$ cat config.mk
export PLATFORM = asap7
export DESIGN_NAME = mux5_rr_arbiter
export DESIGN_NICKNAME = d
export VERILOG_FILES = /design/src/rtl/mux5_rr_arbiter_pkg.sv /design/src/rtl/mux5_rr_arbiter_fivebit_mux.sv /design/src/rtl/mux5_rr_arbiter.sv
export SDC_FILE = /design/constraint.sdc
export NUM_CORES = 1
export LEC_CHECK = 0
export ABC_AREA = 1
export ABC_CLOCK_PERIOD_IN_PS = 310
export CAP_MARGIN = 20
export CORE_AREA = 1 1 5.1 5.3
export CORNER = TC
export CTS_CLUSTER_SIZE = 20
export DETAILED_ROUTE_END_ITERATION = 8
export DIE_AREA = 0 0 6.1 6.3
export DONT_BUFFER_PORTS = 1
export PLACE_DENSITY = 0.7
export SYNTH_ARGS = -nofsm -noshare
export SYNTH_HDL_FRONTEND = slang
export SYNTH_SLANG_ARGS = --single-unit
$ cat constraint.sdc
# times in ps, capacitances in fF
create_clock -name clk -period 310 [get_ports clk]
set_input_delay 46.5 -clock clk [delete_from_list [all_inputs] [get_ports clk]]
set_output_delay 46.5 -clock clk [all_outputs]
set_load 1 [all_outputs]
$ cat src/rtl/mux5_rr_arbiter_pkg.sv
// Shared definitions for the round-robin register-destination arbiter:
// state encoding, address width and the round-robin pick function.
package mux5_rr_arbiter_pkg;

    localparam int ADDR_W = 5;

    localparam logic [1:0] ST_IDLE  = 2'b00;
    localparam logic [1:0] ST_GNT_A = 2'b01;
    localparam logic [1:0] ST_GNT_B = 2'b10;

    typedef enum logic [1:0] {
        S_IDLE  = ST_IDLE,
        S_GNT_A = ST_GNT_A,
        S_GNT_B = ST_GNT_B
    } arb_state_t;

    // Round-robin decision: a lone requester wins; on a tie the requester
    // that did not own the path last wins (last: 0 = A, 1 = B).
    function automatic logic pick_a(input logic req_a, input logic req_b, input logic last);
        return req_a & (~req_b | last);
    endfunction

endpackage

$ cat src/rtl/mux5_rr_arbiter_fivebit_mux.sv
// Two-input register-destination select mux: sel = 1 routes a, sel = 0 routes b.
module fivebit_mux
    import mux5_rr_arbiter_pkg::*;
#(
    parameter int WIDTH = ADDR_W
) (
    input  logic [WIDTH-1:0] a,
    input  logic [WIDTH-1:0] b,
    input  logic             sel,
    output logic [WIDTH-1:0] y
);

    assign y = sel ? a : b;

endmodule

$ cat src/rtl/mux5_rr_arbiter.sv
// Round-robin arbiter sharing one fivebit_mux between requesters A and B.
// The granted address is captured into out_addr and held until the consumer
// acknowledges; on acknowledge a pending request is granted in the same edge.
module mux5_rr_arbiter
    import mux5_rr_arbiter_pkg::*;
#(
    parameter int WIDTH = ADDR_W
) (
    input  logic             clk,
    input  logic             rst,
    input  logic             req_a,
    input  logic [WIDTH-1:0] addr_a,
    input  logic             req_b,
    input  logic [WIDTH-1:0] addr_b,
    output logic             gnt_a,
    output logic             gnt_b,
    output logic             sel,
    output logic             out_valid,
    output logic [WIDTH-1:0] out_addr,
    input  logic             out_ack
);

    arb_state_t       r_state;
    arb_state_t       w_state_next;
    logic             r_last;
    logic             w_last_next;
    logic             w_sel;
    logic             w_load;
    logic             w_accept;
    logic             w_any_req;
    logic             r_gnt_a;
    logic             r_gnt_b;
    logic             r_out_valid;
    logic [WIDTH-1:0] r_out_addr;
    logic [WIDTH-1:0] w_mux_y;

    fivebit_mux #(
        .WIDTH (WIDTH)
    ) u_mux (
        .a   (addr_a),
        .b   (addr_b),
        .sel (w_sel),
        .y   (w_mux_y)
    );

    assign w_accept  = r_out_valid & out_ack;
    assign w_any_req = req_a | req_b;

    // Next-state, next-owner, mux select and output-load decision.
    always_comb begin
        w_state_next = r_state;
        w_last_next  = r_last;
        w_sel        = 1'b0;
        w_load       = 1'b0;
        case (r_state)
            S_IDLE: begin
                w_sel = pick_a(req_a, req_b, r_last);
                if (w_any_req) begin
                    w_state_next = w_sel ? S_GNT_A : S_GNT_B;
                    w_load       = 1'b1;
                end else begin
                    w_state_next = S_IDLE;
                end
            end
            S_GNT_A: begin
                if (w_accept) begin
                    // Priority already reflects A as the latest owner.
                    w_last_next = 1'b0;
                    w_sel       = pick_a(req_a, req_b, 1'b0);
                    if (w_any_req) begin
                        w_state_next = w_sel ? S_GNT_A : S_GNT_B;
                        w_load       = 1'b1;
                    end else begin
                        w_state_next = S_IDLE;
                    end
                end else begin
                    w_sel = 1'b1;
                end
            end
            S_GNT_B: begin
                if (w_accept) begin
                    w_last_next = 1'b1;
                    w_sel       = pick_a(req_a, req_b, 1'b1);
                    if (w_any_req) begin
                        w_state_next = w_sel ? S_GNT_A : S_GNT_B;
                        w_load       = 1'b1;
                    end else begin
                        w_state_next = S_IDLE;
                    end
                end else begin
                    w_sel = 1'b0;
                end
            end
            default: begin
                w_state_next = S_IDLE;
                w_sel        = 1'b0;
            end
        endcase
    end

    // State and last-owner registers.
    always_ff @(posedge clk or posedge rst) begin
        if (rst) begin
            r_state <= S_IDLE;
            r_last  <= 1'b1;
        end else begin
            r_state <= w_state_next;
            r_last  <= w_last_next;
        end
    end

    // Registered grant, valid and captured address outputs.
    always_ff @(posedge clk or posedge rst) begin
        if (rst) begin
            r_gnt_a     <= 1'b0;
            r_gnt_b     <= 1'b0;
            r_out_valid <= 1'b0;
            r_out_addr  <= '0;
        end else begin
            r_gnt_a     <= (w_state_next == S_GNT_A);
            r_gnt_b     <= (w_state_next == S_GNT_B);
            r_out_valid <= (w_state_next != S_IDLE);
            if (w_load) begin
                r_out_addr <= w_mux_y;
            end else begin
                r_out_addr <= r_out_addr;
            end
        end
    end

    assign gnt_a     = r_gnt_a;
    assign gnt_b     = r_gnt_b;
    assign sel       = w_sel;
    assign out_valid = r_out_valid;
    assign out_addr  = r_out_addr;

endmodule

==> impl_metrics.csv, run 1 <==
group,metric,value,unit
clock_tree,clkTransAtPathRegs,18,ps
critical_path,crit_fanout,8,
power_and_ir_drop,irDropWorstVdd,5.51,mV
cells_and_area,n_antenna_cell,0,
power_and_ir_drop,p_leak,0.00566,uW
timing,slew_violations,0,
clock_tree,htreeDepth,1,
floorplanning,start_util,52.4,%
clock_tree,worstSkewPairLatency,38,ps
synthesis,synthCells,66,
critical_path,end_kind,"output port",
critical_path,cp.buffers_inverters,1,
route,dr_total_vias,544,
route,routed_wl,143,um
floorplanning,row_count,15,
critical_path,crit_type,"register to output port",
timing,period_needed,267,ps
cells_and_area,fin_nets,94,
route,wl_per_cell,1.32,um
floorplanning,die_w,6.10,um
critical_path,cp_num_cells,5,
grt,grtUsageTotal,5.09,%
floorplanning,ioPinCount,24,
critical_path,reg2reg_from,"gnt_b",
place,io_buffers,0,
route,drc_errors,0,
place,gp_congestion,0.489,
route,drtAntennaViolNets,0,
critical_path,cp_slowest_cell,"DFFASRHQNx1",
timing,min_period_over_period,86.1,%
clock_tree,ctsResizeCount,0,
critical_path,r2r_end,"out_addr[0]",
cells_and_area,synthToLayoutAreaGrowth,17.7,%
worst_hold_path,min_path_type,"input pin to async pin",
critical_path,crit_required,264,ps
clock_tree,root_buffer,"BUFx2",
route,routed_via_density,5.04,
route,drt_iter0_drc,10,
cells_and_area,layout-drive-gt1-share,24.4,%
cells_and_area,seq_area,3.41,um^2
critical_path,max_stage_delay,83,ps
timing,fin_skew,2.40,ps
synthesis,synthFlopType,"DFFASRHQNx1",
synthesis,syn_avg_cell_area,0.130,um^2
critical_path,crit_chain,"INVx5 -> NAND2x2 -> NOR2x1 -> OAI21x1 -> NAND2x2",
critical_path,r2r_slack,64,ps
synthesis,ys_types,17,
timing,slew-limit-headroom,70.6,%
grt,grt_overflow,0,
critical_path,r2r_cells,6,
place,hpwl,123,um
timing,grt_setup_unrepaired,"false",
clock_tree,cts-buffers-inserted,3,
power_and_ir_drop,power,224,uW
timing,hold_viol,0,
clock_tree,holdBufCountCts,0,
critical_path,cp-start-kind,"register",
floorplanning,fp.coreArea,16.4,um^2
critical_path,critPathArrivalTime,220,ps
clock_tree,clockBufferDepth,2,
cells_and_area,fillers,99,
grt,grt_pass1_wl,235,um
run,cap_viol_max_count,0,
timing,finalSetupViolCount,0,
grt,grt_pass1_vias,570,
run_status,status,"complete, no violations",
clock_tree,cts_tree,"built",
clock_tree,cts_sinks,9,
synthesis,yosys_warnings,1,
power_and_ir_drop,power.density,22200,mW/mm^2
timing,tns,0,ps
critical_path,startpoint,"gnt_b",
timing,timing.fmax,3750,MHz
synthesis,ys_ff_latch,9,
timing,worstMarginPinSlew,94.2,ps
grt,grt_max_degree,11,
clock_tree,cts_setup_buffers,0,
floorplanning,die_h,6.30,um
cells_and_area,multiInputGateArea,4.46,um^2
floorplanning,die-area,38.4,um^2
synthesis,async_flop_share,100,%
critical_path,cp_top_family,"flip-flops",
synthesis,ys_seq_area_share,39.7,%
synthesis,syn-cell-area,8.59,um^2
critical_path,path_common_cell,"NAND2x2",
route,first_pass_iters,2,
==> synth_stat cells, types with 3 or more instances <==
| cell | n | area share (%) |
|---|---|---|
| DFFASRHQNx1 | 9 | 40 |
| INVx1 | 10 | 5.1 |
| NAND2x1 | 9 | 9.2 |
| AOI21x1 | 11 | 15 |
| AND2x2 | 7 | 7.1 |
| NAND2x2 | 3 | 5.1 |
| OAI21x1 | 4 | 5.4 |
| NOR2x1 | 4 | 4.1 |
==> power by group <==
part,internal [uW],leakage [uW],total [uW],switching [uW]
Combinational,46.2,0.00376,122,76.1
Sequential,62.0,0.00163,77.1,15.0
Clock,13.0,0.000273,24.9,11.9
==> kinds of logic after synthesis <==
kind of cell           synth area share [%]
AOI/OAI and AO/OA                      23.1
buffers and inverters                  7.81
and+or+nand+nor                        28.9
DFF                                    39.7
other                                 0.509
==> registers in the layout, summed over array words and instances, names as in the netlist <==
register and cells:
out_addr 5, out_valid 1, gnt_b 1, r_last 1
r_state 1
==> cell usage in the layout (no fill, tap or decap) <==
| master | synthesis | final |
|---|---|---|
| AO21x1 | 1 | 1 |
| INVx2 | 1 | 1 |
| OAI22x1 | 1 | 1 |
| DFFASRHQNx1 | 9 | 9 |
| AND4x2 | 1 | 1 |
| NAND2x2 | 3 | 3 |
| TIEHIx1 | 1 | 9 |
| NOR2x1 | 4 | 4 |
| AOI21x1 | 11 | 11 |
| BUFx2 | 0 | 4 |
| INVx5 | 1 | 1 |
| OR2x2 | 1 | 1 |
| AND2x2 | 7 | 7 |
| INVx3 | 1 | 1 |
| INVx1 | 10 | 10 |
| NAND2x1 | 9 | 9 |
| OAI21x1 | 4 | 4 |
| OR3x1 | 1 | 1 |
==> per-layer routing <==
| metal | wire (um) | up-vias | part of all wire, % | track usage, % |
|---|---|---|---|---|
| M7 | 0 | - | 0 | 0 |
| M6 | 0 | 0 | 0 | 0 |
| M5 | 10 | 0 | 7.0 | 3.48 |
| M4 | 20 | 14 | 14 | 3.67 |
| M3 | 64 | 34 | 45 | 8.87 |
| M2 | 48 | 277 | 34 | 9.47 |
| M1 | - | 219 | - | - |
==> worst reg2reg max path, stage by stage, from the launching register on <==
cell	delay [ps]
DFFASRHQNx1	83
INVx5	15
NAND2x2	20
AOI21x1	21
OAI21x1	49
AOI21x1	24
AOI21x1	15
==> through the flow <==
step	worst slack, ps	hold WS [ps]	area (um^2)	utilization [%]	std cells
6_report	43.1	3.85	10.1	61.6	108
5_1_grt	33.3	5.01	10.1	61.6	108
4_1_cts	40.4	4.34	10.1	61.6	108
3_5_place_dp	59.7	49.5	9.81	59.8	104
3_3_place_gp	67.4	48.5	9.81	59.8	104
2_1_floorplan	79.0	44.7	8.94	-	74
==> worst max-delay path by stage <==
stage                  end
3_5_place_dp   out_addr[0]
4_1_cts                sel
3_3_place_gp   out_addr[4]
5_1_grt                sel
2_1_floorplan  out_addr[0]
6_report               sel
==> cell type report <==
class                      instances  area share [%]
multi-input combinational         43            44.2
inverter                          13            6.64
tap                               30            8.66
sequential                         9            33.8
clock buffer                       4            2.89
tie                                9            3.90
Power figures use the tool's default switching activity.
==> run 2, diff against run 1 <==
--- a/config.mk
+++ b/config.mk
@@ -8,13 +8,12 @@
 export ABC_AREA = 1
 export ABC_CLOCK_PERIOD_IN_PS = 310
 export CAP_MARGIN = 20
-export CORE_AREA = 1 1 5.1 5.3
+export CORE_MARGIN = 1
+export CORE_UTILIZATION = 40
 export CORNER = TC
 export CTS_CLUSTER_SIZE = 20
 export DETAILED_ROUTE_END_ITERATION = 8
-export DIE_AREA = 0 0 6.1 6.3
 export DONT_BUFFER_PORTS = 1
-export PLACE_DENSITY = 0.7
 export SYNTH_ARGS = -nofsm -noshare
 export SYNTH_HDL_FRONTEND = slang
 export SYNTH_SLANG_ARGS = --single-unit
==> impl_metrics.csv, run 2 (synthesized netlist as in run 1, its figures left out) <==
group,metric,value,unit
cells_and_area,layout-drive-gt1-share,24.4,%
grt,grt_pass1_wl,255,um
route,routed-wl-m4,23,um
power_and_ir_drop,irDropWorstVdd,6.71,mV
cells_and_area,n_antenna_cell,0,
place,place_area,9.87,um^2
clock_tree,cts_sinks,9,
clock_tree,worstSkewPairLatency,38,ps
timing,worstMarginPinSlew,91.6,ps
timing,finalSetupViolCount,0,
critical_path,crit_fanout,8,
cells_and_area,layout_commonest_cell,"AOI21x1",
timing,slew-limit-headroom,71.4,%
cells_and_area,post_layout_nonfiller_instances,110,
route,routedLengthm2,47,um
clock_tree,holdBufCountCts,0,
route,drc_errors,0,
floorplanning,die_h,6.63,um
timing,fin_ws,41.1,ps
floorplanning,fp.coreArea,19.8,um^2
floorplanning,start_util,43.3,%
place,hpwl,127,um
cells_and_area,synthToLayoutAreaGrowth,18.3,%
timing,slew_violations,0,
floorplanning,row_count,16,
clock_tree,clockBufferDepth,2,
run_status,status,"complete, no violations",
grt,grt_pass1_vias,594,
power_and_ir_drop,p_leak,0.00566,uW
place,io_buffers,0,
route,routed_via_density,5.09,
clock_tree,root_buffer,"BUFx2",
grt,grt_max_degree,11,
route,first_pass_iters,2,
timing,timing.fmax,3720,MHz
timing,period_needed,269,ps
timing,hold_viol,0,
place,post-place-ws,61.3,ps
run,cap_viol_max_count,0,
grt,grt_overflow,0,
clock_tree,ctsResizeCount,0,
cells_and_area,largest_reg_flops,5,
route,routed-wl-m3,70,um
clock_tree,cts_tree,"built",
cells_and_area,final_cell_mix,"AOI21x1, INVx1, NAND2x1, DFFASRHQNx1, TIEHIx1",
critical_path,crit_type,"register to output port",
worst_hold_path,min_path_type,"input pin to async pin",
floorplanning,die-area,44.0,um^2
route,wl_per_cell,1.36,um
timing,grt_setup_unrepaired,"false",
timing,fin_skew,2.16,ps
route,drt_iter0_drc,28,
floorplanning,die_w,6.63,um
clock_tree,cts_setup_buffers,0,
critical_path,cp-start-kind,"register",
cells_and_area,fin_area,10.2,um^2
route,routed_wl,150,um
cells_and_area,fin_nets,94,
clock_tree,cts-buffers-inserted,3,
timing,min_period_over_period,86.7,%
critical_path,end_kind,"output port",
floorplanning,ioPinCount,24,
grt,grtUsageTotal,4.82,%
clock_tree,clkTransAtPathRegs,18,ps
route,dr_total_vias,560,
place,dp.cells,106,
critical_path,r2r_slack,64,ps
power_and_ir_drop,power.density,22100,mW/mm^2
route,drtAntennaViolNets,0,
critical_path,critPathArrivalTime,222,ps
place,gp_congestion,0.486,
timing,tns,0,ps
critical_path,crit_required,264,ps
clock_tree,htreeDepth,1,
## run 2: path summary, 6_finish.rpt
path                            from           to  depth (start not counted)
max                            gnt_b          sel                          5
min                              rst  out_addr[2]                          1
max reg2reg                    gnt_b  out_addr[3]                          6
min reg2reg                   r_last       r_last                          1
max in group asynchronous        rst       r_last                          1
min in group clk           addr_a[2]  out_addr[2]                          2
## run 2: report_power, final
group | switching [uW] | internal, uW
clock | 11.6 | 13.0
combinational | 76.0 | 46.2
sequential | 15.7 | 62.1
total | 103 | 121
## run 2: area by class of cell
cell class	instances	area [um^2]
Clock buffer	4	0.292
Fill cell	118	9.67
Inverter	13	0.671
Multi-Input combinational cell	43	4.46
Sequential cell	9	3.41
Tap cell	32	0.933
Tie cell	9	0.394
## run 2: layer usage
metal | vias to the layer above | GRT usage, % | share of wire, %
M2 | 292 | 8.50 | 31
M6 | 0 | 0 | 0
M5 | 0 | 2.01 | 6.0
M3 | 36 | 9.21 | 47
M7 | - | 0 | 0
M4 | 13 | 4.22 | 15
M1 | 219 | - | -
## run 2: through the flow
step | hold WS, ps | power [uW] | utilization (%)
floorplan | 44.7 | 190 | -
global placement | 49.4 | 202 | 49.8
detailed placement | 50.0 | 203 | 49.8
CTS | 5.03 | 227 | 51.2
global route | 4.74 | 236 | 51.2
finish | 4.17 | 225 | 51.2
## run 2: worst max-delay path, stage by stage, from the launching register on
cell         delay (ps)
DFFASRHQNx1          84
INVx5                14
NAND2x2              20
NOR2x1               16
OAI21x1              22
NAND2x2              25
==> run 3, diff against run 2 <==
--- a/config.mk
+++ b/config.mk
@@ -5,7 +5,6 @@
 export SDC_FILE = /design/constraint.sdc
 export NUM_CORES = 1
 export LEC_CHECK = 0
-export ABC_AREA = 1
 export ABC_CLOCK_PERIOD_IN_PS = 310
 export CAP_MARGIN = 20
 export CORE_MARGIN = 1
==> impl_metrics.csv, run 3 <==
group,metric,value,unit
run_status,status,"complete, no violations",
route,wl_per_cell,1.50,um
synthesis,ys_ff_latch,9,
route,dr_total_vias,594,
clock_tree,cts_tree,"built",
clock_tree,clkTransAtPathRegs,19,ps
floorplanning,ioPinCount,24,
critical_path,cp.buffers_inverters,2,
floorplanning,start_util,42.4,%
cells_and_area,synthToLayoutAreaGrowth,16.7,%
synthesis,synthTopCellsByArea,"DFFASRHQNx1, OA211x2, OR2x2",
power_and_ir_drop,p_int,126,uW
route,drc_errors,0,
power_and_ir_drop,power.density,22000,mW/mm^2
power_and_ir_drop,combPwrFrac,50.5,%
timing,period_needed,293,ps
clock_tree,htreeDepth,1,
timing,slew_violations,0,
route,routed-wl-m3,71,um
critical_path,crit_fanout,6,
place,io_buffers,0,
route,drt_iter0_drc,29,
grt,grt_max_degree,16,
timing,timing.fmax,3410,MHz
critical_path,critPathArrivalTime,247,ps
synthesis,synth_top_area_share,41.6,%
critical_path,max_stage_delay,78,ps
power_and_ir_drop,switching_share,39.9,%
timing,min_period_over_period,94.7,%
critical_path,crit_type,"register to output port",
grt,grt_overflow,0,
clock_tree,holdBufCountCts,0,
floorplanning,die_w,6.53,um
timing,hold_viol,0,
power_and_ir_drop,pwr-share-clk,12.1,%
place,hpwl,123,um
route,routedLengthm2,55,um
timing,slew-limit-headroom,75.0,%
cells_and_area,final_cell_mix,"DFFASRHQNx1, TIEHIx1, INVx1, OA211x2, OR2x2",
power_and_ir_drop,p_leak,0.00557,uW
floorplanning,fp.coreArea,19.4,um^2
route,first_pass_iters,2,
power_and_ir_drop,p_seq_share,37.5,%
synthesis,async_flop_share,100,%
clock_tree,clockBufferDepth,2,
power_and_ir_drop,power.switching,84.0,uW
cells_and_area,largest_reg_flops,5,
floorplanning,die_h,6.53,um
place,gp_congestion,0.470,
synthesis,ys_seq_area_share,41.6,%
critical_path,cp_num_cells,5,
route,routed-wl-m4,14,um
timing,finalSetupViolCount,0,
synthesis,yosys.cell_count.top_type,"DFFASRHQNx1",
critical_path,cp_slowest_cell,"DFFASRHQNx1",
grt,grtUsageTotal,4.90,%
synthesis,synth_largest_area_cell,"DFFASRHQNx1",
synthesis,ys_types,17,
synthesis,yosys_warnings,1,
route,routed_via_density,5.66,
critical_path,cp-start-kind,"register",
worst_hold_path,min_path_type,"input pin to async pin",
clock_tree,cts-buffers-inserted,3,
timing,whs,3.73,ps
synthesis,synthFlopType,"DFFASRHQNx1",
route,drtAntennaViolNets,0,
cells_and_area,layout-drive-gt1-share,37.0,%
critical_path,crit_chain,"INVx4 -> AND3x1 -> OA211x2 -> NOR2x2 -> INVx2",
route,routed_wl,158,um
clock_tree,worstSkewPairLatency,38,ps
cells_and_area,n_antenna_cell,0,
clock_tree,root_buffer,"BUFx2",
power_and_ir_drop,irDropWorstVdd,6.78,mV
floorplanning,row_count,16,
critical_path,end_kind,"output port",
grt,grt_pass1_wl,258,um
cells_and_area,fillers,100,
timing,grt_setup_unrepaired,"false",
synthesis,synthTopCellsByCount,"DFFASRHQNx1, INVx1, OA211x2",
synthesis,syn_avg_cell_area,0.132,um^2
synthesis,synthCells,62,
critical_path,r2r_cells,5,
clock_tree,cts_sinks,9,
timing,fin_skew,1.69,ps
timing,worstMarginPinSlew,80.1,ps
grt,grt_pass1_vias,593,
critical_path,cp_top_family,"flip-flops",
run,cap_viol_max_count,0,
floorplanning,die-area,42.6,um^2
cells_and_area,fin_nets,89,
critical_path,crit_required,264,ps
timing,tns,0,ps
synthesis,syn-cell-area,8.21,um^2
[run 3: path summary, 6_finish.rpt]
check / start / to / slack [ps]
min in group clk: out_ack / r_last / 30
hold reg to reg: r_last / r_last / 83
hold / removal: rst / out_addr[1] / 4
setup / recovery: gnt_b / sel / 17
max in group asynchronous: rst / r_last / 261
setup reg to reg: gnt_b / out_addr[1] / 54
[run 3: final cells by class]
type	instances	area, um^2	share of cell area (%)
multi-input cells	39	3.92	40.9
well taps	32	0.933	9.74
clock buffers	4	0.292	3.04
inverters	12	0.627	6.54
tie cells	9	0.394	4.11
flip-flops and latches	9	3.41	35.6
[run 3: cells by family after synthesis]
kind of cell	synth area share, %
AO/OA/AOI/OAI	21.5
buffers and inverters	10.8
flip-flops	41.6
other	0.533
AND/OR/NAND/NOR	25.6
[run 3: per-stage QoR]
step           util [%]  instances  instance area [um^2]  setup slack [ps]  power, uW
5_1_grt            49.5        105                  9.58              7.46        220
3_3_place_gp       47.7        101                  9.23              55.4        184
2_1_floorplan         -         70                  8.56              71.4        186
6_report           49.5        105                  9.58              16.6        210
4_1_cts            49.2        105                  9.52              8.74        210
3_5_place_dp       47.7        101                  9.23              54.3        185
[run 3: worst reg2reg max path, delay by kind of cell, from the launching register on]
| kind | cells | stage delay, ps |
|---|---|---|
| compound gates | 2 | 73 |
| buf+inv | 1 | 19 |
| flops | 1 | 76 |
| simple gates | 2 | 83 |
[run 3: power by group through the flow]
stage | registers (uW) | clock network (uW) | logic, uW
finish | 78.8 | 25.4 | 106
global route | 80.2 | 27.1 | 112
CTS | 78.9 | 25.8 | 106
detailed placement | 79.6 | 0 | 105
global placement | 79.9 | 0 | 104
floorplan | 78.0 | 0 | 108
[run 3: what timing repair did]
item                                   CTS  global route
resized for setup                        0             1
endpoints found under the hold margin    0             0
setup endpoints to repair                0             1
setup buffers                            0             0
[run 3: layer usage]
metal / up-vias / share of wire, % / GRT usage (%)
M7: - / 0 / 0
M3: 35 / 45 / 8.89
M6: 0 / 0 / 0
M4: 19 / 8.9 / 2.30
M2: 318 / 35 / 9.37
M1: 222 / - / -
M5: 0 / 11 / 3.79
